This design was run with a modified .lib file in place of the original IHP SG13G2 PDK's. Gate delays, capacitances and power were changed (see the excerpt below), so these are not the results of the original IHP SG13G2. The PDK's .lef, .gds and wire RC files are unchanged.

[config.mk]
export PLATFORM = ihp-sg13g2
export DESIGN_NAME = cond_decrement_stream
export DESIGN_NICKNAME = d
export VERILOG_FILES = /design/src/rtl/cond_decrement_stream.sv
export SDC_FILE = /design/constraint.sdc
export NUM_CORES = 1
export LEC_CHECK = 0
export BUFFER_PORTS_ARGS = -buffer_cell sg13g2_buf_2
export CAP_MARGIN = 20
export CELL_PAD_IN_SITES_DETAIL_PLACEMENT = 1
export CELL_PAD_IN_SITES_GLOBAL_PLACEMENT = 1
export CORE_MARGIN = 30
export CORE_UTILIZATION = 40
export DETAILED_ROUTE_END_ITERATION = 7
export GPL_TIMING_DRIVEN = 0
export LIB_FILES = /design/modified/sg13g2_stdcell_typ_1p20V_25C.lib
export PLACE_DENSITY_LB_ADDON = 0.1
export SYNTH_ARGS = -nofsm -noshare
export SYNTH_HDL_FRONTEND = slang
export SYNTH_SLANG_ARGS = --single-unit
export TNS_END_PERCENT = 30
[constraint.sdc]
create_clock -name clk -period 1.42 [get_ports clk]
set_clock_uncertainty 0.15 [all_clocks]
set_input_delay 0.284 -clock clk [delete_from_list [all_inputs] [get_ports clk]]
set_output_delay 0.284 -clock clk [all_outputs]
set_load 0.03 [all_outputs]
[src/rtl/cond_decrement_stream.sv]
// Streaming inverse of the conditional-increment map f(a) = (a > THRESHOLD) ? a : a+1.
// Two-stage valid/ready pipeline that flags ambiguous (THRESHOLD+1) and invalid (0) words.
package cond_decrement_stream_pkg;
    typedef enum logic [1:0] {
        CLS_PASS    = 2'd0,
        CLS_AMBIG   = 2'd1,
        CLS_DEC     = 2'd2,
        CLS_INVALID = 2'd3
    } cls_e;
endpackage

module cond_decrement_classify
    import cond_decrement_stream_pkg::*;
#(
    parameter int unsigned WIDTH     = 32,
    parameter int unsigned THRESHOLD = 4096
) (
    input  logic [WIDTH-1:0] b_i,
    output cls_e             cls_o
);
    localparam logic [WIDTH-1:0] AMBIG_B = WIDTH'(THRESHOLD) + WIDTH'(1);

    always_comb begin
        cls_o = CLS_DEC;
        if (b_i == '0) begin
            cls_o = CLS_INVALID;
        end else if (b_i == AMBIG_B) begin
            cls_o = CLS_AMBIG;
        end else if (b_i > AMBIG_B) begin
            cls_o = CLS_PASS;
        end
    end
endmodule

module cond_decrement_stream
    import cond_decrement_stream_pkg::*;
#(
    parameter int unsigned WIDTH     = 32,
    parameter int unsigned THRESHOLD = 4096,
    parameter int unsigned CNT_W     = 16
) (
    input  logic             clk,
    input  logic             rst,
    input  logic             in_valid,
    output logic             in_ready,
    input  logic [WIDTH-1:0] in_data,
    output logic             out_valid,
    input  logic             out_ready,
    output logic [WIDTH-1:0] out_data,
    output logic             out_ambig,
    output logic             out_invalid,
    output logic [CNT_W-1:0] ambig_count,
    output logic [CNT_W-1:0] invalid_count
);
    cls_e             cls_w;
    cls_e             s1_cls_q, s1_cls_d;
    logic             s1_valid_q, s1_valid_d;
    logic [WIDTH-1:0] s1_data_q, s1_data_d;

    logic             out_valid_q, out_valid_d;
    logic [WIDTH-1:0] out_data_q, out_data_d;
    logic             out_ambig_q, out_ambig_d;
    logic             out_invalid_q, out_invalid_d;
    logic [CNT_W-1:0] ambig_cnt_q, ambig_cnt_d;
    logic [CNT_W-1:0] invalid_cnt_q, invalid_cnt_d;

    logic             s2_load;
    logic             out_xfer;
    logic [WIDTH-1:0] a_w;
    logic             amb_w;
    logic             inv_w;

    cond_decrement_classify #(
        .WIDTH     (WIDTH),
        .THRESHOLD (THRESHOLD)
    ) u_classify (
        .b_i   (in_data),
        .cls_o (cls_w)
    );

    assign s2_load  = !out_valid_q || out_ready;
    assign in_ready = !s1_valid_q || s2_load;
    assign out_xfer = out_valid_q && out_ready;

    always_comb begin
        a_w   = s1_data_q;
        amb_w = 1'b0;
        inv_w = 1'b0;
        case (s1_cls_q)
            CLS_PASS:    a_w = s1_data_q;
            CLS_AMBIG:   amb_w = 1'b1;
            CLS_DEC:     a_w = s1_data_q - WIDTH'(1);
            CLS_INVALID: begin
                a_w   = '0;
                inv_w = 1'b1;
            end
        endcase
    end

    always_comb begin
        s1_valid_d    = s1_valid_q;
        s1_data_d     = s1_data_q;
        s1_cls_d      = s1_cls_q;
        out_valid_d   = out_valid_q;
        out_data_d    = out_data_q;
        out_ambig_d   = out_ambig_q;
        out_invalid_d = out_invalid_q;
        ambig_cnt_d   = ambig_cnt_q;
        invalid_cnt_d = invalid_cnt_q;

        // s1 refills in the same cycle it hands its word to s2
        if (in_ready) begin
            s1_valid_d = in_valid;
            if (in_valid) begin
                s1_data_d = in_data;
                s1_cls_d  = cls_w;
            end
        end

        if (s2_load) begin
            out_valid_d = s1_valid_q;
            if (s1_valid_q) begin
                out_data_d    = a_w;
                out_ambig_d   = amb_w;
                out_invalid_d = inv_w;
            end
        end

        if (out_xfer && out_ambig_q && (ambig_cnt_q != '1)) begin
            ambig_cnt_d = ambig_cnt_q + CNT_W'(1);
        end
        if (out_xfer && out_invalid_q && (invalid_cnt_q != '1)) begin
            invalid_cnt_d = invalid_cnt_q + CNT_W'(1);
        end
    end

    always_ff @(posedge clk) begin
        if (rst) begin
            s1_valid_q    <= 1'b0;
            s1_data_q     <= '0;
            s1_cls_q      <= CLS_PASS;
            out_valid_q   <= 1'b0;
            out_data_q    <= '0;
            out_ambig_q   <= 1'b0;
            out_invalid_q <= 1'b0;
            ambig_cnt_q   <= '0;
            invalid_cnt_q <= '0;
        end else begin
            s1_valid_q    <= s1_valid_d;
            s1_data_q     <= s1_data_d;
            s1_cls_q      <= s1_cls_d;
            out_valid_q   <= out_valid_d;
            out_data_q    <= out_data_d;
            out_ambig_q   <= out_ambig_d;
            out_invalid_q <= out_invalid_d;
            ambig_cnt_q   <= ambig_cnt_d;
            invalid_cnt_q <= invalid_cnt_d;
        end
    end

    assign out_valid     = out_valid_q;
    assign out_data      = out_data_q;
    assign out_ambig     = out_ambig_q;
    assign out_invalid   = out_invalid_q;
    assign ambig_count   = ambig_cnt_q;
    assign invalid_count = invalid_cnt_q;
endmodule

[ihp-sg13g2_excerpts/config.mk]
# Some lines of ihp-sg13g2/config.mk
# A value set with ?= is a default, which the design's own settings replace.
export DONT_USE_CELLS += \
sg13g2_lgcp_1 \
sg13g2_sighold \
sg13g2_slgcp_1 \
sg13g2_dfrbp_2
export MIN_ROUTING_LAYER    ?= Metal2
export MAX_ROUTING_LAYER    ?= Metal5
[ihp-sg13g2_excerpts/tech.lef]
# Some lines of ihp-sg13g2/lef/sg13g2_tech.lef
LAYER Metal1
  TYPE ROUTING ;
  DIRECTION HORIZONTAL ;
  PITCH 0.42 ;
  WIDTH 0.16 ;
END Metal1
LAYER Metal2
  TYPE ROUTING ;
  DIRECTION VERTICAL ;
  PITCH 0.48 ;
  WIDTH 0.20 ;
END Metal2
LAYER Metal3
  TYPE ROUTING ;
  DIRECTION HORIZONTAL ;
  PITCH 0.42 ;
  WIDTH 0.20 ;
END Metal3
LAYER Metal4
  TYPE ROUTING ;
  DIRECTION VERTICAL ;
  PITCH 0.48 ;
  WIDTH 0.20 ;
END Metal4
LAYER Metal5
  TYPE ROUTING ;
  DIRECTION HORIZONTAL ;
  PITCH 0.42 ;
  WIDTH 0.20 ;
END Metal5
# Some lines of ihp-sg13g2/lef/sg13g2_stdcell.lef
SITE CoreSite
  CLASS CORE ;
  SIZE 0.48 BY 3.78 ;
END CoreSite
[ihp-sg13g2_excerpts/setRC.tcl]
# Some lines of ihp-sg13g2/setRC.tcl
# kohm/um and pF/um, for estimates until the routed wires are extracted.
set_layer_rc -layer Metal2 -resistance 2.53519E-03 -capacitance 1.69121E-04
set_layer_rc -layer Metal3 -resistance 1.54329E-03 -capacitance 1.82832E-04
set_layer_rc -layer Metal4 -resistance 6.31424E-04 -capacitance 1.66454E-04
set_layer_rc -layer Metal5 -resistance 6.84051E-04 -capacitance 8.57431E-05
set_wire_rc -signal -resistance 2.07259E-03 -capacitance 1.73072E-04
set_wire_rc -clock -resistance 2.48603E-03 -capacitance 1.44812E-04
[ihp-sg13g2_excerpts/modified/cells.lib]
/* modified .lib: these are not the original PDK's values */
/* Excerpt of the modified library that the flow read. Cells: for some kinds of gate, the type with
   the most total area after synthesis of the first run. Some cells of the worst setup path after
   synthesis of the first run are included. Some of that path's arcs have their delay table, with
   only the index points near the path's slews and loads. Further tables are examples, with their
   first few index points only. Everything else is left out. */
/* /design/modified/sg13g2_stdcell_typ_1p20V_25C.lib (modified) */
library (sg13g2_stdcell_typ_1p20V_25C) {
  delay_model : table_lookup;
  capacitive_load_unit (1,pf);
  leakage_power_unit : "1pW";
  time_unit : "1ns";
  voltage_unit : "1V";
  nom_voltage : 1.2;
  power_lut_template (POWER_7x7ds1) {
    variable_1 : input_transition_time;
    variable_2 : total_output_net_capacitance;
  }
  lu_table_template (TIMING_DELAY_7x7ds1) {
    variable_1 : input_net_transition;
    variable_2 : total_output_net_capacitance;
  }
  power_lut_template (passive_POWER_7x1ds1) {
    variable_1 : input_transition_time;
  }
  cell (sg13g2_a21oi_1) {
    area : 9.072;
    cell_leakage_power : 125.925;
    pin (Y) {
      direction : "output";
      function : "!((A1*A2)+B1)";
      max_capacitance : 0.3;
      timing () {
        related_pin : "A2";
        timing_sense : negative_unate;
        timing_type : combinational;
        cell_rise (TIMING_DELAY_7x7ds1) {
          index_1 ("0.0186, 0.0966, 0.174");
          index_2 ("0.001, 0.0234");
          values ( \
            "0.0489015, 0.165941", \
            "0.0739808, 0.195477", \
            "0.089121, 0.220254" \
          );
        }
      }
      internal_power () {
        related_pin : "B1";
        rise_power (POWER_7x7ds1) {
          index_1 ("0.0186, 0.0966");
          index_2 ("0.001, 0.0234, 0.039");
          values ( \
            "0.00280007, 0.00335874, 0.00330721", \
            "0.00272585, 0.00304801, 0.00310798" \
          );
        }
      }
    }
    pin (A1) {
      direction : "input";
      capacitance : 0.00262211;
      rise_capacitance : 0.00259775;
      fall_capacitance : 0.00264647;
    }
    pin (A2) {
      direction : "input";
      capacitance : 0.00265306;
      rise_capacitance : 0.00269336;
      fall_capacitance : 0.00261275;
    }
    pin (B1) {
      direction : "input";
      capacitance : 0.00250411;
      rise_capacitance : 0.00256546;
      fall_capacitance : 0.00244278;
    }
  }
  cell (sg13g2_and2_1) {
    area : 9.072;
    cell_leakage_power : 132.106;
    pin (X) {
      direction : "output";
      function : "(A*B)";
      max_capacitance : 0.3;
      timing () {
        related_pin : "A";
        timing_sense : positive_unate;
        timing_type : combinational;
        cell_rise (TIMING_DELAY_7x7ds1) {
          index_1 ("0.0186, 0.0966, 0.174");
          index_2 ("0.001, 0.0234");
          values ( \
            "0.0722643, 0.147239", \
            "0.107351, 0.183387", \
            "0.130376, 0.207313" \
          );
        }
      }
    }
    pin (A) {
      direction : "input";
      capacitance : 0.00223745;
      rise_capacitance : 0.00223905;
      fall_capacitance : 0.00223585;
    }
    pin (B) {
      direction : "input";
      capacitance : 0.00223179;
      rise_capacitance : 0.00227876;
      fall_capacitance : 0.00218481;
    }
  }
  cell (sg13g2_buf_1) {
    area : 7.2576;
    cell_leakage_power : 94.8726;
    pin (X) {
      direction : "output";
      function : "A";
      max_capacitance : 0.3;
      timing () {
        related_pin : "A";
        timing_sense : positive_unate;
        timing_type : combinational;
        cell_rise (TIMING_DELAY_7x7ds1) {
          index_1 ("0.0186, 0.0966, 0.174");
          index_2 ("0.001, 0.0234, 0.039");
          values ( \
            "0.0636172, 0.147603, 0.20338", \
            "0.106207, 0.191012, 0.24688", \
            "0.132849, 0.218597, 0.274359" \
          );
        }
      }
    }
    pin (A) {
      direction : "input";
      capacitance : 0.00221812;
      rise_capacitance : 0.00224688;
      fall_capacitance : 0.00218937;
    }
  }
  cell (sg13g2_dfrbpq_1) {
    area : 48.9888;
    cell_leakage_power : 607.514;
    pin (Q) {
      direction : "output";
      function : "IQ";
      max_capacitance : 0.3;
      timing () {
        related_pin : "CLK";
        timing_sense : non_unate;
        timing_type : rising_edge;
        cell_rise (TIMING_DELAY_7x7ds1) {
          index_1 ("0.0186, 0.0966");
          index_2 ("0.039, 0.0648");
          values ( \
            "0.4132, 0.525318", \
            "0.472889, 0.584448" \
          );
        }
      }
    }
    pin (CLK) {
      direction : "input";
      capacitance : 0.00321283;
      rise_capacitance : 0.00344445;
      fall_capacitance : 0.00294261;
      internal_power () {
        rise_power (passive_POWER_7x1ds1) {
          index_1 ("0.0186, 0.0966, 0.174");
          values ( \
            "0.0108259, 0.0104473, 0.0104732" \
          );
        }
      }
    }
    pin (D) {
      direction : "input";
      capacitance : 0.00164676;
      rise_capacitance : 0.00163505;
      fall_capacitance : 0.00165848;
    }
    pin (RESET_B) {
      direction : "input";
      capacitance : 0.00590053;
      rise_capacitance : 0.00591204;
      fall_capacitance : 0.00589092;
    }
    ff (IQ,IQN) {
      clear : "RESET_B'";
      clocked_on : "CLK";
      next_state : "D";
    }
  }
  cell (sg13g2_inv_1) {
    area : 5.4432;
    cell_leakage_power : 95.7649;
    pin (Y) {
      direction : "output";
      function : "!(A)";
      max_capacitance : 0.3;
      timing () {
        related_pin : "A";
        timing_sense : negative_unate;
        timing_type : combinational;
        cell_rise (TIMING_DELAY_7x7ds1) {
          index_1 ("0.0186, 0.0966, 0.174");
          index_2 ("0.001, 0.0234, 0.039");
          values ( \
            "0.0236494, 0.0976314, 0.147358", \
            "0.0458084, 0.146486, 0.198193", \
            "0.0568782, 0.185185, 0.242923" \
          );
        }
      }
    }
    pin (A) {
      direction : "input";
      capacitance : 0.00326889;
      rise_capacitance : 0.00332789;
      fall_capacitance : 0.00320991;
    }
  }
  cell (sg13g2_mux2_1) {
    area : 18.144;
    cell_leakage_power : 379.362;
    pin (X) {
      direction : "output";
      function : "(!S*A0)+(S*A1)";
      max_capacitance : 0.3;
      timing () {
        related_pin : "A0";
        timing_sense : positive_unate;
        timing_type : combinational;
        cell_rise (TIMING_DELAY_7x7ds1) {
          index_1 ("0.0186, 0.0966");
          index_2 ("0.001, 0.0234, 0.039");
          values ( \
            "0.0645429, 0.122237, 0.158501", \
            "0.0935559, 0.151521, 0.187865" \
          );
        }
      }
    }
    pin (A0) {
      direction : "input";
      capacitance : 0.00325324;
      rise_capacitance : 0.00330292;
      fall_capacitance : 0.00320355;
    }
    pin (A1) {
      direction : "input";
      capacitance : 0.00337499;
      rise_capacitance : 0.00342447;
      fall_capacitance : 0.00332551;
    }
    pin (S) {
      direction : "input";
      capacitance : 0.00590886;
      rise_capacitance : 0.00596301;
      fall_capacitance : 0.00585472;
    }
  }
  cell (sg13g2_nand2_1) {
    area : 7.2576;
    cell_leakage_power : 94.2449;
    pin (Y) {
      direction : "output";
      function : "!(A*B)";
      max_capacitance : 0.3;
      timing () {
        related_pin : "B";
        timing_sense : negative_unate;
        timing_type : combinational;
        cell_rise (TIMING_DELAY_7x7ds1) {
          index_1 ("0.0966, 0.174, 0.3294");
          index_2 ("0.001, 0.0234");
          values ( \
            "0.0459682, 0.117456", \
            "0.0580254, 0.147928", \
            "0.0739657, 0.195669" \
          );
        }
        cell_fall (TIMING_DELAY_7x7ds1) {
          index_1 ("0.0966, 0.174, 0.3294, 0.6408");
          index_2 ("0.001, 0.0234");
          values ( \
            "0.0525311, 0.145253", \
            "0.0650947, 0.172796", \
            "0.0812531, 0.217876", \
            "0.102718, 0.28802" \
          );
        }
      }
      internal_power () {
        related_pin : "B";
        rise_power (POWER_7x7ds1) {
          index_1 ("0.0186, 0.0966, 0.174");
          index_2 ("0.001, 0.0234");
          values ( \
            "0.00205242, 0.00220766", \
            "0.00189191, 0.00206443", \
            "0.00201432, 0.00199954" \
          );
        }
      }
    }
    pin (A) {
      direction : "input";
      capacitance : 0.00305909;
      rise_capacitance : 0.0031033;
      fall_capacitance : 0.00301487;
    }
    pin (B) {
      direction : "input";
      capacitance : 0.00315681;
      rise_capacitance : 0.00328179;
      fall_capacitance : 0.00303181;
    }
  }
  cell (sg13g2_nand3b_1) {
    area : 12.7008;
    pin (Y) {
      direction : "output";
      function : "!(!A_N*B*C)";
      max_capacitance : 0.3;
      timing () {
        related_pin : "C";
        timing_sense : negative_unate;
        timing_type : combinational;
        cell_fall (TIMING_DELAY_7x7ds1) {
          index_1 ("0.174, 0.3294, 0.6408");
          index_2 ("0.0234, 0.039, 0.0648");
          values ( \
            "0.222665, 0.306207, 0.442388", \
            "0.26213, 0.350416, 0.489557", \
            "0.327759, 0.426738, 0.576612" \
          );
        }
      }
    }
    pin (A_N) {
      direction : "input";
      capacitance : 0.00235591;
      rise_capacitance : 0.00238767;
      fall_capacitance : 0.00232415;
    }
    pin (B) {
      direction : "input";
      capacitance : 0.00315148;
      rise_capacitance : 0.00326352;
      fall_capacitance : 0.00303942;
    }
    pin (C) {
      direction : "input";
      capacitance : 0.00316923;
      rise_capacitance : 0.00329782;
      fall_capacitance : 0.00304064;
    }
  }
  cell (sg13g2_nor2_1) {
    area : 7.2576;
    cell_leakage_power : 106.142;
    pin (Y) {
      direction : "output";
      function : "!(A+B)";
      max_capacitance : 0.3;
      timing () {
        related_pin : "A";
        timing_sense : negative_unate;
        timing_type : combinational;
        cell_rise (TIMING_DELAY_7x7ds1) {
          index_1 ("0.0186, 0.0966, 0.174");
          index_2 ("0.001, 0.0234, 0.039");
          values ( \
            "0.0377531, 0.155625, 0.236426", \
            "0.0590495, 0.183636, 0.264709", \
            "0.0706212, 0.208076, 0.290183" \
          );
        }
      }
    }
    pin (A) {
      direction : "input";
      capacitance : 0.00276702;
      rise_capacitance : 0.00274108;
      fall_capacitance : 0.00279295;
    }
    pin (B) {
      direction : "input";
      capacitance : 0.00265634;
      rise_capacitance : 0.00272342;
      fall_capacitance : 0.00258926;
    }
  }
  cell (sg13g2_o21ai_1) {
    area : 9.072;
    cell_leakage_power : 140.57;
    pin (Y) {
      direction : "output";
      function : "!((A1+A2)*B1)";
      max_capacitance : 0.3;
      timing () {
        related_pin : "A1";
        timing_sense : negative_unate;
        timing_type : combinational;
        cell_rise (TIMING_DELAY_7x7ds1) {
          index_1 ("0.0186, 0.0966");
          index_2 ("0.001, 0.0234, 0.039");
          values ( \
            "0.0675099, 0.225863, 0.334294", \
            "0.0963018, 0.258592, 0.367309" \
          );
        }
      }
    }
    pin (A1) {
      direction : "input";
      capacitance : 0.00374242;
      rise_capacitance : 0.00384524;
      fall_capacitance : 0.0036396;
    }
    pin (A2) {
      direction : "input";
      capacitance : 0.00370807;
      rise_capacitance : 0.00391557;
      fall_capacitance : 0.00350056;
    }
    pin (B1) {
      direction : "input";
      capacitance : 0.00356269;
      rise_capacitance : 0.00366258;
      fall_capacitance : 0.0034628;
    }
  }
  cell (sg13g2_or3_1) {
    area : 12.7008;
    cell_leakage_power : 120.704;
    pin (X) {
      direction : "output";
      function : "(A+B+C)";
      max_capacitance : 0.3;
      timing () {
        related_pin : "A";
        timing_sense : positive_unate;
        timing_type : combinational;
        cell_rise (TIMING_DELAY_7x7ds1) {
          index_1 ("0.0186, 0.0966, 0.174");
          index_2 ("0.001, 0.0234");
          values ( \
            "0.0632653, 0.129553", \
            "0.103333, 0.170007", \
            "0.130574, 0.198319" \
          );
        }
      }
    }
    pin (A) {
      direction : "input";
      capacitance : 0.00238669;
      rise_capacitance : 0.00239643;
      fall_capacitance : 0.00237697;
    }
    pin (B) {
      direction : "input";
      capacitance : 0.00232542;
      rise_capacitance : 0.00235923;
      fall_capacitance : 0.00229161;
    }
    pin (C) {
      direction : "input";
      capacitance : 0.00221083;
      rise_capacitance : 0.00229944;
      fall_capacitance : 0.00212224;
    }
  }
  cell (sg13g2_tiehi) {
    area : 7.2576;
    cell_leakage_power : 101.035;
    pin (L_HI) {
      direction : "output";
      function : "1";
    }
  }
  cell (sg13g2_xnor2_1) {
    area : 14.5152;
    cell_leakage_power : 327.209;
    pin (Y) {
      direction : "output";
      function : "!(A^B)";
      max_capacitance : 0.3;
      timing () {
        related_pin : "A";
        timing_sense : non_unate;
        timing_type : combinational;
        cell_rise (TIMING_DELAY_7x7ds1) {
          index_1 ("0.0186, 0.0966");
          index_2 ("0.001, 0.0234");
          values ( \
            "0.069627, 0.238611", \
            "0.10488, 0.279786" \
          );
        }
      }
    }
    pin (A) {
      direction : "input";
      capacitance : 0.00483474;
      rise_capacitance : 0.00486328;
      fall_capacitance : 0.0048062;
    }
    pin (B) {
      direction : "input";
      capacitance : 0.00437595;
      rise_capacitance : 0.00439426;
      fall_capacitance : 0.00435763;
    }
  }
}
The following results are with the modified .lib, not the original.
* Yosys cells after proc, flatten, opt, wreduce, memory -nomap -nowiden
Cells that the tools add are included.
Storage, ports and cells: bits in registers 102, input port bits 36, output and inout bits 68, word-level logic and storage cells 37
Operators by class: $add $sub $neg 3, $lt $le $gt $ge 1, eq/ne operators 6, muxes and demuxes 6, reduce and logical (&&, ||, !) cells 12
Operators by type and width (count):
- $pmux 32 s2 | 1
- $add 16x1->16 const B | 2
- $eq 32x13->1 const B | 1
- $gt 32x13->1 const B | 1
- $logic_not 32->1 | 1
- $ne 16x16->1 const B | 2
- $sub 32x1->32 const B | 1
- $mux 2 | 3
- $logic_and 1x1->1 | 5
- $eq 2x2->1 const B | 2
- $reduce_and 2->1 | 2
- $eq 2x1->1 const B | 1
- $logic_not 1->1 | 2
- $logic_or 1x1->1 | 2
- $mux 1 | 2

* Depth between registers and ports, before layout
Gate-level depths: netlist of the first run.
depth after elaboration 4, depth in mapped cells 7, depth with buffers taken out 5

* Modules after synthesis
From an unflattened synthesis of the first run, not the netlist that was laid out.
Unflattened totals: cell total of the unflattened synthesis 616, area total of the unflattened synthesis 9855.8 um^2
By module, submodules not included:
- cond_decrement_stream | instances 1, cells each 601, area each 9643.5 um^2, seq. area each 4996.9 um^2
- cond_decrement_classify | instances 1, cells each 15, area each 212.3 um^2, seq. area each 0.0 um^2

* Worst setup path after synthesis of the first run
Ideal clock, no wire load.
kind register to register, start register out_valid_q (netlist: out_valid), end register s1_data_q[22], library setup time 0.196 ns, arrival time 1.359 ns, required time 1.074 ns, slack -0.285 ns, stages on the path, launching flop included 7, path buffers 2, clock period less this slack 1.705 ns, path through dfrbpq_1 -> nand3b_1 -> nand2_1 -> buf_1 -> buf_1 -> nand2_1 -> a21oi_1
On the way: cells in the longest elaborated chain, start to end 4
RTL lines:
- from (decl) | line 60 | logic out_valid_q, out_valid_d;
- from (signal assigned) | line 152 | out_valid_q <= out_valid_d;
- $logic_not 1->1 | line 81 | assign s2_load = !out_valid_q || out_ready;
- $logic_or 1x1->1 | line 81
- $logic_or 1x1->1 | line 82 | assign in_ready = !s1_valid_q || s2_load;
- net in_ready | line 45 | output logic in_ready,
- $reduce_and 2->1 (no source line)
- to (signal assigned) | line 150 | s1_data_q <= s1_data_d;
- to (decl) | line 58 | logic [WIDTH-1:0] s1_data_q, s1_data_d;
The timed path passes the listed nets, and every way through them passes these cells. A chain may end at the register's enable or synchronous reset.

* Final worst setup path of the first run
start register s1_data_q[16], end register out_data_q[24] (netlist: out_data[24])
On the way: cells in the longest elaborated chain, start to end 2
RTL lines:
- $sub 32x1->32 | line 92 | CLS_DEC: a_w = s1_data_q - WIDTH'(1);
- $pmux 32 s2 | line 89 | case (s1_cls_q)
- to (signal assigned) | line 153 | out_data_q <= out_data_d;
- to (decl) | line 61 | logic [WIDTH-1:0] out_data_q, out_data_d;
Every way passes these cells.

* Use of the excerpt's cells after synthesis of the first run
Cells by type:
- dfrbpq_1 | count 102, area 4996.9 um^2
- nand2_1 | count 105, area 762.0 um^2
- a21oi_1 | count 55, area 499.0 um^2
- o21ai_1 | count 43, area 390.1 um^2
- nor2_1 | count 51, area 370.1 um^2
- xnor2_1 | count 19, area 275.8 um^2
- buf_1 | count 35, area 254.0 um^2
- and2_1 | count 14, area 127.0 um^2
- or3_1 | count 9, area 114.3 um^2
- inv_1 | count 18, area 98.0 um^2
- mux2_1 | count 5, area 90.7 um^2
- nand3b_1 | count 3, area 38.1 um^2
- tiehi | count 1, area 7.3 um^2
- types not in the excerpt (20) | count 153, area 1779.7 um^2
- all cells | count 613, area 9803.0 um^2

* Slew, load and delay along the worst setup path after synthesis of the first run
Ideal clock, no wire load.
Launch: kind register to register, clock arrival at the launching flip-flop 0.0000 ns
Arcs:
- dfrbpq_1 | pins CLK -> Q, edges rise -> rise, slew at the input 0.0000 ns, load capacitance 0.0432 pF, arc delay 0.4174 ns, arrival at the output 0.4174 ns
- nand3b_1 | pins C -> Y, edges rise -> fall, slew at the input 0.2848 ns, load capacitance 0.0378 pF, arc delay 0.3312 ns, arrival at the output 0.7486 ns
- nand2_1 | pins B -> Y, edges fall -> rise, slew at the input 0.3013 ns, load capacitance 0.0022 pF, arc delay 0.0775 ns, arrival at the output 0.8261 ns
- buf_1 | pins A -> X, edges rise -> rise, slew at the input 0.0612 ns, load capacitance 0.0215 pF, arc delay 0.1640 ns, arrival at the output 0.9902 ns
- buf_1 | pins A -> X, edges rise -> rise, slew at the input 0.1233 ns, load capacitance 0.0328 pF, arc delay 0.2342 ns, arrival at the output 1.2244 ns
- nand2_1 | pins B -> Y, edges rise -> fall, slew at the input 0.1819 ns, load capacitance 0.0026 pF, arc delay 0.0738 ns, arrival at the output 1.2982 ns
- a21oi_1 | pins A2 -> Y, edges fall -> rise, slew at the input 0.0459 ns, load capacitance 0.0016 pF, arc delay 0.0610 ns, arrival at the output 1.3592 ns
At the end point: arrival time 1.3592 ns, required time 1.0743 ns, slack -0.2848 ns

The following results are with the modified .lib, not the original.
==> impl_metrics.tcl, run 1 <==
set metrics [dict create \
    synth_area_leaders "dfrbpq_1, nand2_1, a21oi_1, o21ai_1, nor2_1" \
    crit_slowest_cell "dfrbpq_2" \
    dp_hpwl_um 20500 \
    num_vias 5401 \
    root_buffer "buf_8" \
    grt_pass1_wl_um 41000 \
    synth_area_leader_cell "dfrbpq_1" \
    die_y_um 217 \
    cp_data_arrival_time_ns 1.71 \
    critPathCaptureType "register" \
    design.core.area_sq_mm 0.0242 \
    pwr-share-clk_pct 33.2 \
    power_frac_comb_pct 9.1 \
    violations "max-fanout violations, negative setup slack" \
    cp-start-kind "register" \
    gp_congestion 0.534 \
    crit_fanout 7 \
    swShare_pct 19.8 \
    io-pin-count 104 \
    die_x_um 217 \
    r2r_cells 7 \
    slew_headroom_pct 87.2 \
    p_leak_nw 871 \
    wl_per_cell_um 29.4 \
    rrSetupSlack_ns -0.24 \
    yosysMostFrequentCell "nand2_1" \
    via_per_inst 5.59 \
    power_density_mw_per_mm2 454 \
    clock.fmax_mhz 602 \
    synth_area_per_cell_sq_um 16.0 \
    clk_path_buf_depth 2 \
    synth_ff_type "dfrbpq_1" \
    grt_pass1_vias 5599 \
    worstHoldStart "out_ready" \
    drv_fanout 1 \
    drv_cap 0 \
    placementRows 41 \
    netlist.area_leader.share_pct 51.0 \
    ant_nets 0 \
    synth_compound_area_share_pct 11.0 \
    use_metal3_pct 11.7 \
    synthXorXnorAreaFrac_pct 4.89 \
    r2r_start "s1_data_q[16]" \
    syn_inst 613 \
    crit_chain "nor4_2, nand4_1, buf_8, buf_8, nor4_2, xnor2_1, o21ai_1" \
    antenna_found_initial 0 \
    utilization_pct 62.4 \
    fin_crit_ns 1.66 \
    hold_path_depth 3 \
    nWellTaps 0 \
    initial_core_util_pct 40.5 \
    clock_tree.htree_level_count 4 \
    finalHoldViolCount 0 \
    crit_start "s1_data_q[16]" \
    wl_um 28400 \
    slew_violations 0 \
    nNetsFinal 991 \
    cp.required_ns 1.47 \
    synth_mux_area_share_pct 0.925 \
    fin_tns_setup_ns -8.24 \
    grt_max_degree 17 \
    internal-power_mw 5.50 \
    die-area_sq_mm 0.0469 \
    ir_drop_v 0.0152 \
    yosysSeqAreaShare_pct 51.0 \
    use_metal4_pct 0 \
    seq_area_sq_mm 0.00508 \
    first_pass_iters 4 \
    hold_class "in2reg" \
    yosys.area_share.simple_pct 27.2 \
    worst_pin_slew_ns 0.322 \
    hold_end "out_valid" \
    drive_gt1_share_pct 32.9 \
    netlist_area_sq_mm 0.00980 \
    route.detailed.drc 0 \
    p_sw_mw 1.36 \
    r2r-end "out_data[24]" \
    worst_slack_ns -0.241 \
    pwr-share-seq_pct 57.7 \
    slowest_delay_ns 0.34 \
    syn_to_final_growth_pct 53.9 \
    clock_sinks 102 \
    fin_crit_sh_pct 117 \
    cts_tree "built" \
    timing.hold.ws_ns 0.0343 \
    clk_latency_ns 0.40 \
    synth_seq_cells 102 \
    gr-total-overflow 0 \
    drt_iter0_markers 265 \
    portBuffers 102 \
    grt_use_metal2_pct 19.6 \
    fillers 1564 \
    clk_pin_slew_ns 0.04 \
    multi_input_area_sq_mm 0.00468 \
    numCtsBuffers 17 \
    finalPower_mw 6.86 \
    critical_path_class "reg2reg" \
    setup_viol 85 \
    rsz0062_at_grt "yes" \
    yosysWarnings 1 \
    grt_use_total_pct 7.60 \
    post-place-ws_ns -1.07 \
    num_antenna_cells 0 \
    synthTopCellsByCount "nand2_1, dfrbpq_1, a21oi_1, nor2_1, o21ai_1" \
    synth_comb_area_leader "simple AND/OR/NAND/NOR gates" \
    busiest_layer "Metal2" \
    status "complete, but fails checks" \
    yosys.cell_types.count 33 \
]
## metrics by stage
step / cell area, sq um / instances
finish: 15100 / 967
global route: 15100 / 967
CTS: 14400 / 939
detailed placement: 12000 / 843
global placement: 11800 / 816
floorplan: 10900 / 714
## cell families after synthesis
kind of cell / after synthesis
xor gates and xnor gates: 33
and+or+nand+nor: 294
AOI/OAI and AO/OA: 113
muxes: 5
DFF: 102
other: 1
buffers and inverters: 65
## cell type report
class                      instances  area share (%)
sequential                       102            33.7
multi-input combinational        445            31.0
timing repair buffer             230            20.0
clock buffer                      21            5.16
tie                              102            4.91
buffer                            38            4.16
inverter                          19           0.697
clock inverter                    10           0.361
## critical path: cells and delay by family (launching register included)
| family | cells | cell delay (ns) |
|---|---|---|
| simple gates | 3 | 0.48 |
| flops | 1 | 0.34 |
| buf+inv | 2 | 0.27 |
| compound gates | 1 | 0.10 |
| xor+xnor | 1 | 0.13 |
## registers in the layout, indices dropped and copies added (netlist names)
register       count
ambig_count       16
invalid_count     16
out_ambig          1
out_data          32
out_invalid        1
out_valid          1
s1_cls_q           2
s1_data_q         32
s1_valid_q         1
## power by group through the flow
stage          Sequential [mW]  Combinational, mW  Clock, mW
6_report                  3.95              0.627       2.28
3_5_place_dp              3.99              0.453          0
5_1_grt                   3.96              0.683       2.41
4_1_cts                   3.95              0.574       2.31
3_3_place_gp              3.99              0.426          0
2_1_floorplan             4.01              0.264          0
## what timing repair did
item | in CTS | in global routing
resized for setup | 123 | 81
hold endpoints to repair | 33 | 0
hold buffers | 33 | 0
setup endpoints to repair | 99 | 112
setup buffers | 36 | 32
pin swaps | 42 | 42
## worst max-delay path by stage
stage                       to  slack [ns]  depth (start not counted)
3_3_place_gp      out_data[14]       -0.35                          7
4_1_cts           out_data[16]       -0.24                          9
6_report          out_data[24]       -0.24                          7
5_1_grt           out_data[26]       -0.33                          7
3_5_place_dp      out_data[26]       -1.07                         10
2_1_floorplan  ambig_count[12]       -0.10                          6
## cells in the final DEF (no fill, tap or decap), types with 5 or more instances in the layout
master | Yosys | layout
buf_2 | 7 | 116
tiehi | 1 | 102
nand2_1 | 105 | 74
buf_1 | 35 | 70
dfrbpq_1 | 102 | 56
dfrbpq_2 | 0 | 46
nor2_1 | 51 | 44
o21ai_1 | 43 | 43
a21oi_1 | 55 | 41
buf_16 | 0 | 34
dlygate4sd3_1 | 0 | 33
nand2_2 | 0 | 31
buf_8 | 1 | 29
inv_1 | 18 | 28
nand3_1 | 19 | 19
xnor2_1 | 19 | 19
nand4_1 | 18 | 18
nor3_2 | 4 | 15
and2_1 | 14 | 14
xor2_1 | 14 | 14
nor4_2 | 8 | 14
a21oi_2 | 0 | 14
nor3_1 | 21 | 10
or3_1 | 9 | 9
nor4_1 | 14 | 8
buf_4 | 3 | 7
nor2_2 | 0 | 7
nor2b_1 | 9 | 7
a22oi_1 | 6 | 6
or2_1 | 6 | 6
mux2_1 | 5 | 5
a21o_1 | 5 | 5
## routing by layer
layer,vias to the layer above,wire length (um)
Metal3,89,11700
Metal5,-,0
Metal4,0,583
Metal1,2772,-
Metal2,2540,16100
No activity file was read; power rests on OpenSTA's default activity.
==> inputs of run 2 (changes only) <==
--- a/config.mk
+++ b/config.mk
@@ -9,6 +9,7 @@
 export CAP_MARGIN = 20
 export CELL_PAD_IN_SITES_DETAIL_PLACEMENT = 1
 export CELL_PAD_IN_SITES_GLOBAL_PLACEMENT = 1
+export CORE_ASPECT_RATIO = 2
 export CORE_MARGIN = 30
 export CORE_UTILIZATION = 40
 export DETAILED_ROUTE_END_ITERATION = 7
The following results are with the modified .lib, not the original.
==> run 2 against run 1 <==
The flow still finishes with violations (max-fanout violations, negative setup slack). Setup slack got worse by 0.046 ns. Routed wire length rose by 3.0%. Final area up 1.3%. Maximum frequency is 2.7% lower. Core utilization increased by 0.76 points. Register-to-register slack worse by 0.05 ns. Via count grew 1.5%. Critical path depth is the same. Largest cell class unchanged.
==> impl_metrics.tcl, run 2 (synthesis results as in run 1) <==
set metrics [dict create \
    p_leak_nw 858 \
    drv_cap 0 \
    worst_pin_slew_ns 0.379 \
    drv_fanout 1 \
    clock_sinks 102 \
    clock.fmax_mhz 586 \
    ir_drop_v 0.00882 \
    grt_use_total_pct 7.92 \
    final_cells 977 \
    grt_max_degree 17 \
    fin_crit_sh_pct 120 \
    internal-power_mw 5.50 \
    slew_violations 0 \
    io-pin-count 104 \
    finalHoldViolCount 0 \
    first_pass_iters 4 \
    utilization_pct 63.2 \
    dp_cells 843 \
    cpMostUsedCell "nor4_2" \
    drt_iter0_markers 335 \
    cp-start-kind "register" \
    antenna_found_initial 0 \
    numCtsBuffers 17 \
    pwr-share-clk_pct 33.5 \
    drive_gt1_share_pct 32.1 \
    pwr-share-seq_pct 57.3 \
    num_antenna_cells 0 \
    die_x_um 171 \
    violations "max-fanout violations, negative setup slack" \
    clk_latency_ns 0.41 \
    ant_nets 0 \
    fillers 1553 \
    cts_tree "built" \
    slowest_delay_ns 0.32 \
    setup_viol 93 \
    fin_tns_setup_ns -8.48 \
    critical_path_class "reg2reg" \
    cp.required_ns 1.46 \
    worst_slack_ns -0.287 \
    dp_hpwl_um 21500 \
    gr-total-overflow 0 \
    post-place-ws_ns -1.12 \
    gp_congestion 0.515 \
    die_y_um 281 \
    initial_core_util_pct 40.5 \
    status "complete, but fails checks" \
    wl_per_cell_um 29.9 \
    power_frac_comb_pct 9.2 \
    clk_pin_slew_ns 0.04 \
    timing.hold.ws_ns 0.0442 \
    multi_input_area_sq_mm 0.00462 \
    slew_headroom_pct 84.9 \
    die-area_sq_mm 0.0480 \
    root_buffer "buf_8" \
    grt_pass1_vias 5556 \
    num_vias 5484 \
    p_sw_mw 1.39 \
    nWellTaps 0 \
    final_cell_area_sq_mm 0.0153 \
    design.core.area_sq_mm 0.0242 \
    final_common_cell "buf_2" \
    clock_tree.htree_level_count 4 \
    hold_class "in2reg" \
    finalPower_mw 6.89 \
    nNetsFinal 1000 \
    grt_pass1_wl_um 41700 \
    critPathCaptureType "register" \
    cp_data_arrival_time_ns 1.74 \
    final_cell_mix "buf_2, tiehi, buf_1" \
    crit_slowest_cell "dfrbpq_2" \
    seq_area_sq_mm 0.00508 \
    via_per_inst 5.61 \
    fin_crit_ns 1.71 \
    placementRows 58 \
    power_density_mw_per_mm2 451 \
    wl_um 29300 \
    portBuffers 102 \
    rsz0062_at_grt "yes" \
    crit_fanout 3 \
    route.detailed.drc 0 \
    dpl-instance-area_sq_mm 0.0120 \
    syn_to_final_growth_pct 56.0 \
    clk_path_buf_depth 2 \
    crit_chain "nor4_2, nand4_1, buf_4, buf_8, nor4_2, xnor2_1, o21ai_1" \
    swShare_pct 20.1 \
]
## run 2: cell types whose count changed in the layout (fill, tap and decap cells not counted), moves of 3 or more
cell     change
buf_2       -12
buf_8       +11
buf_1        +8
a21oi_1      +4
a21oi_2      -4
and2_1       -3
and2_2       +3
buf_4        +3
nor3_1       +3
nor3_2       -3
## run 2: path summary, 6_finish.rpt
path	start	cells after the start	slack, ns	endpoint
setup / recovery	s1_data_q[9]	7	-0.29	out_data[18]
hold reg to reg	out_data[17]	2	0.26	out_data[17]
setup reg to reg	s1_data_q[9]	7	-0.29	out_data[18]
hold / removal	out_ready	3	0.04	out_valid
## run 2: layout make-up
cell class | count | share of cell area [%]
Sequential cell | 102 | 33.2
Multi-Input combinational cell | 445 | 30.2
Timing Repair Buffer | 240 | 20.7
Clock buffer | 22 | 5.14
Tie cell | 102 | 4.84
Buffer | 37 | 4.76
Inverter | 19 | 0.724
Clock inverter | 10 | 0.356
## run 2: repair_timing
item,4_1_cts,5_1_grt
setup buffers,41,42
endpoints found under the setup margin,98,122
hold buffers,33,0
pin swaps,39,55
gates resized for setup,134,88
endpoints found under the hold margin,33,0
## run 2: power groups by stage
stage	registers (mW)	clock network [mW]	logic, mW
finish	3.95	2.31	0.632
global route	3.95	2.47	0.691
CTS	3.95	2.35	0.574
detailed placement	3.99	0	0.458
global placement	3.99	0	0.425
floorplan	4.01	0	0.264
## run 2: critical path, delay by kind of cell (launching register included)
kind	cells	cell delay, ns
and+or+nand+nor	3	0.47
DFF	1	0.32
buffers and inverters	2	0.29
xor gates and xnor gates	1	0.13
AOI/OAI and AO/OA	1	0.13
## run 2: layer usage
metal	GRT usage (%)	vias to the layer above	routed length, um
Metal1	-	2806	-
Metal2	23.4	2535	17800
Metal3	9.54	143	10100
Metal4	0.164	0	1420
Metal5	0	-	0
==> inputs of run 3 (changes only) <==
==> constraint.sdc (replaced) <==
create_clock -name clk -period 1.42 [get_ports clk]
set_clock_uncertainty 0.15 [all_clocks]
set_input_delay 0.284 -clock clk [delete_from_list [all_inputs] [get_ports clk]]
set_output_delay 0.284 -clock clk [all_outputs]
set_load 0.01 [all_outputs]
The following results are with the modified .lib, not the original.
==> run 3 against run 2 <==
Global-route usage is 0.31 points lower. Cell count is 0.10% higher. Sequential cell count stayed put. Count of clock-buffer cells in the layout stayed put. Routed wire length hardly changed. Largest cell class unchanged. Die area stayed put. Critical endpoint is now out_data[9]. The flow still finishes with violations (max-fanout violations, negative setup slack). Setup slack worse by 0.063 ns. Combinational power is 12% lower. Core utilization is 2.7 points lower.
==> impl_metrics.tcl, run 3 (synthesis results as in run 1) <==
set metrics [dict create \
    grt_max_degree 17 \
    clk_latency_ns 0.40 \
    internal-power_mw 5.46 \
    final_cell_area_sq_mm 0.0146 \
    gr-total-overflow 0 \
    cp.required_ns 1.49 \
    num_vias 5603 \
    finalHoldViolCount 0 \
    nNetsFinal 1001 \
    cp_num_buf_inv 3 \
    timing.hold.ws_ns 0.0563 \
    worst_pin_slew_ns 0.347 \
    dpl-instance-area_sq_mm 0.0117 \
    crit_slowest_cell "dfrbpq_1" \
    fin_crit_ns 1.77 \
    slowest_delay_ns 0.31 \
    slew_headroom_pct 86.1 \
    first_pass_iters 4 \
    fin_tns_setup_ns -10.69 \
    via_per_inst 5.73 \
    swShare_pct 19.7 \
    clock.fmax_mhz 565 \
    wl_per_cell_um 29.9 \
    crit_fanout 5 \
    cp_data_arrival_time_ns 1.84 \
    final_common_cell "buf_2" \
    clk_pin_slew_ns 0.04 \
    p_sw_mw 1.34 \
    finalPower_mw 6.80 \
    grt_use_total_pct 7.61 \
    p_leak_nw 910 \
    portBuffers 102 \
    grt_pass1_vias 5398 \
    power_frac_comb_pct 8.2 \
    io-pin-count 104 \
    dp_hpwl_um 21100 \
    die_x_um 171 \
    gp_congestion 0.506 \
    clk_path_buf_depth 2 \
    path_depth 7 \
    grt_pass1_wl_um 40300 \
    drt_iter0_markers 384 \
    power_density_mw_per_mm2 464 \
    cts_tree "built" \
    ant_nets 0 \
    slew_violations 0 \
    r2r_cells 7 \
    pwr-share-clk_pct 33.7 \
    setup_viol 76 \
    syn_to_final_growth_pct 49.3 \
    die-area_sq_mm 0.0480 \
    ir_drop_v 0.0106 \
    numCtsBuffers 17 \
    crit_chain "buf_8, buf_16, buf_1, nand4_1, nor4_1, xnor2_1, o21ai_1" \
    status "complete, but fails checks" \
    initial_core_util_pct 40.5 \
    clock_sinks 102 \
    placementRows 58 \
    num_antenna_cells 0 \
    antenna_found_initial 0 \
    critPathCaptureType "register" \
    violations "max-fanout violations, negative setup slack" \
    drv_fanout 1 \
    design.core.area_sq_mm 0.0242 \
    route.detailed.drc 0 \
    hold_class "in2reg" \
    wl_um 29200 \
    drv_cap 0 \
    clock_tree.htree_level_count 4 \
    worst_slack_ns -0.350 \
    hold_path_depth 3 \
    root_buffer "buf_8" \
    die_y_um 281 \
    rsz0062_at_grt "yes" \
    nWellTaps 0 \
    crit_family "simple AND/OR/NAND/NOR gates" \
    cp-start-kind "register" \
    final_cell_mix "buf_2, tiehi, nand2_1" \
    pwr-share-seq_pct 58.1 \
    fin_crit_sh_pct 125 \
    drive_gt1_share_pct 26.7 \
    critical_path_class "reg2reg" \
]
==> run 3: cell types whose count changed in the layout (fill, tap and decap cells not counted), moves of 5 or more <==
cell | previous run | this run
dfrbpq_1 | 56 | 65
buf_16 | 34 | 28
buf_1 | 78 | 86
a21oi_2 | 10 | 5
buf_2 | 104 | 123
nand2_2 | 30 | 7
nand2_1 | 75 | 98
dfrbpq_2 | 46 | 37
buf_8 | 40 | 23
a21oi_1 | 45 | 50
==> run 3: routing by layer <==
metal / vias up / part of all wire (%) / wire (um) / global-route usage, %
Metal1: 2802 / - / - / -
Metal2: 2663 / 60 / 17700 / 22.0
Metal3: 138 / 35 / 10200 / 9.28
Metal4: 0 / 4.8 / 1410 / 0.475
Metal5: - / 0 / 0 / 0
==> run 3: repair_timing <==
item / 4_1_cts / 5_1_grt
resized for setup: 102 / 57
hold buffers: 33 / 0
pin swaps: 37 / 30
endpoints found under the setup margin: 99 / 101
endpoints found under the hold margin: 33 / 0
setup buffers: 32 / 48
==> run 3: power by group through the flow <==
| stage | Combinational, mW | Sequential, mW | Clock, mW |
|---|---|---|---|
| detailed placement | 0.399 | 3.99 | 0 |
| global placement | 0.366 | 3.99 | 0 |
| CTS | 0.490 | 3.95 | 2.32 |
| finish | 0.554 | 3.95 | 2.29 |
| floorplan | 0.232 | 3.98 | 0 |
| global route | 0.608 | 3.95 | 2.45 |
==> run 3: area by class of cell <==
cell class	instances	area [sq um]
inverters	19	107
flip-flops and latches	102	5060
tie cells	102	740
fillers	1612	9570
clock inverters	10	54.4
repair buffers	239	2850
clock buffers	22	786
plain buffers	39	555
multi-input cells	445	4480
==> run 3: through the flow <==
stage | setup slack [ns] | instances | utilization [%]
6_report | -0.350 | 978 | 60.5
5_1_grt | -0.447 | 978 | 60.5
2_1_floorplan | -0.0517 | 714 | -
3_5_place_dp | -1.11 | 842 | 48.5
4_1_cts | -0.301 | 933 | 57.5
3_3_place_gp | -0.327 | 816 | 47.7
==> run 3: worst register-to-register path: cells and delay by family (launching register included) <==
family                    cells  stage delay (ns)
DFF                           1             0.31
buffers and inverters         3             0.37
xor gates and xnor gates      1             0.21
AOI/OAI and AO/OA             1             0.08
and+or+nand+nor               2             0.48
==> run 3: path summary, 6_finish.rpt <==
kind | from | end | slack, ns
hold reg to reg | out_data[9] | out_data[9] | 0.26
setup / recovery | s1_cls_q[1] | out_data[9] | -0.35
setup reg to reg | s1_cls_q[1] | out_data[9] | -0.35
hold / removal | out_ready | out_valid | 0.06
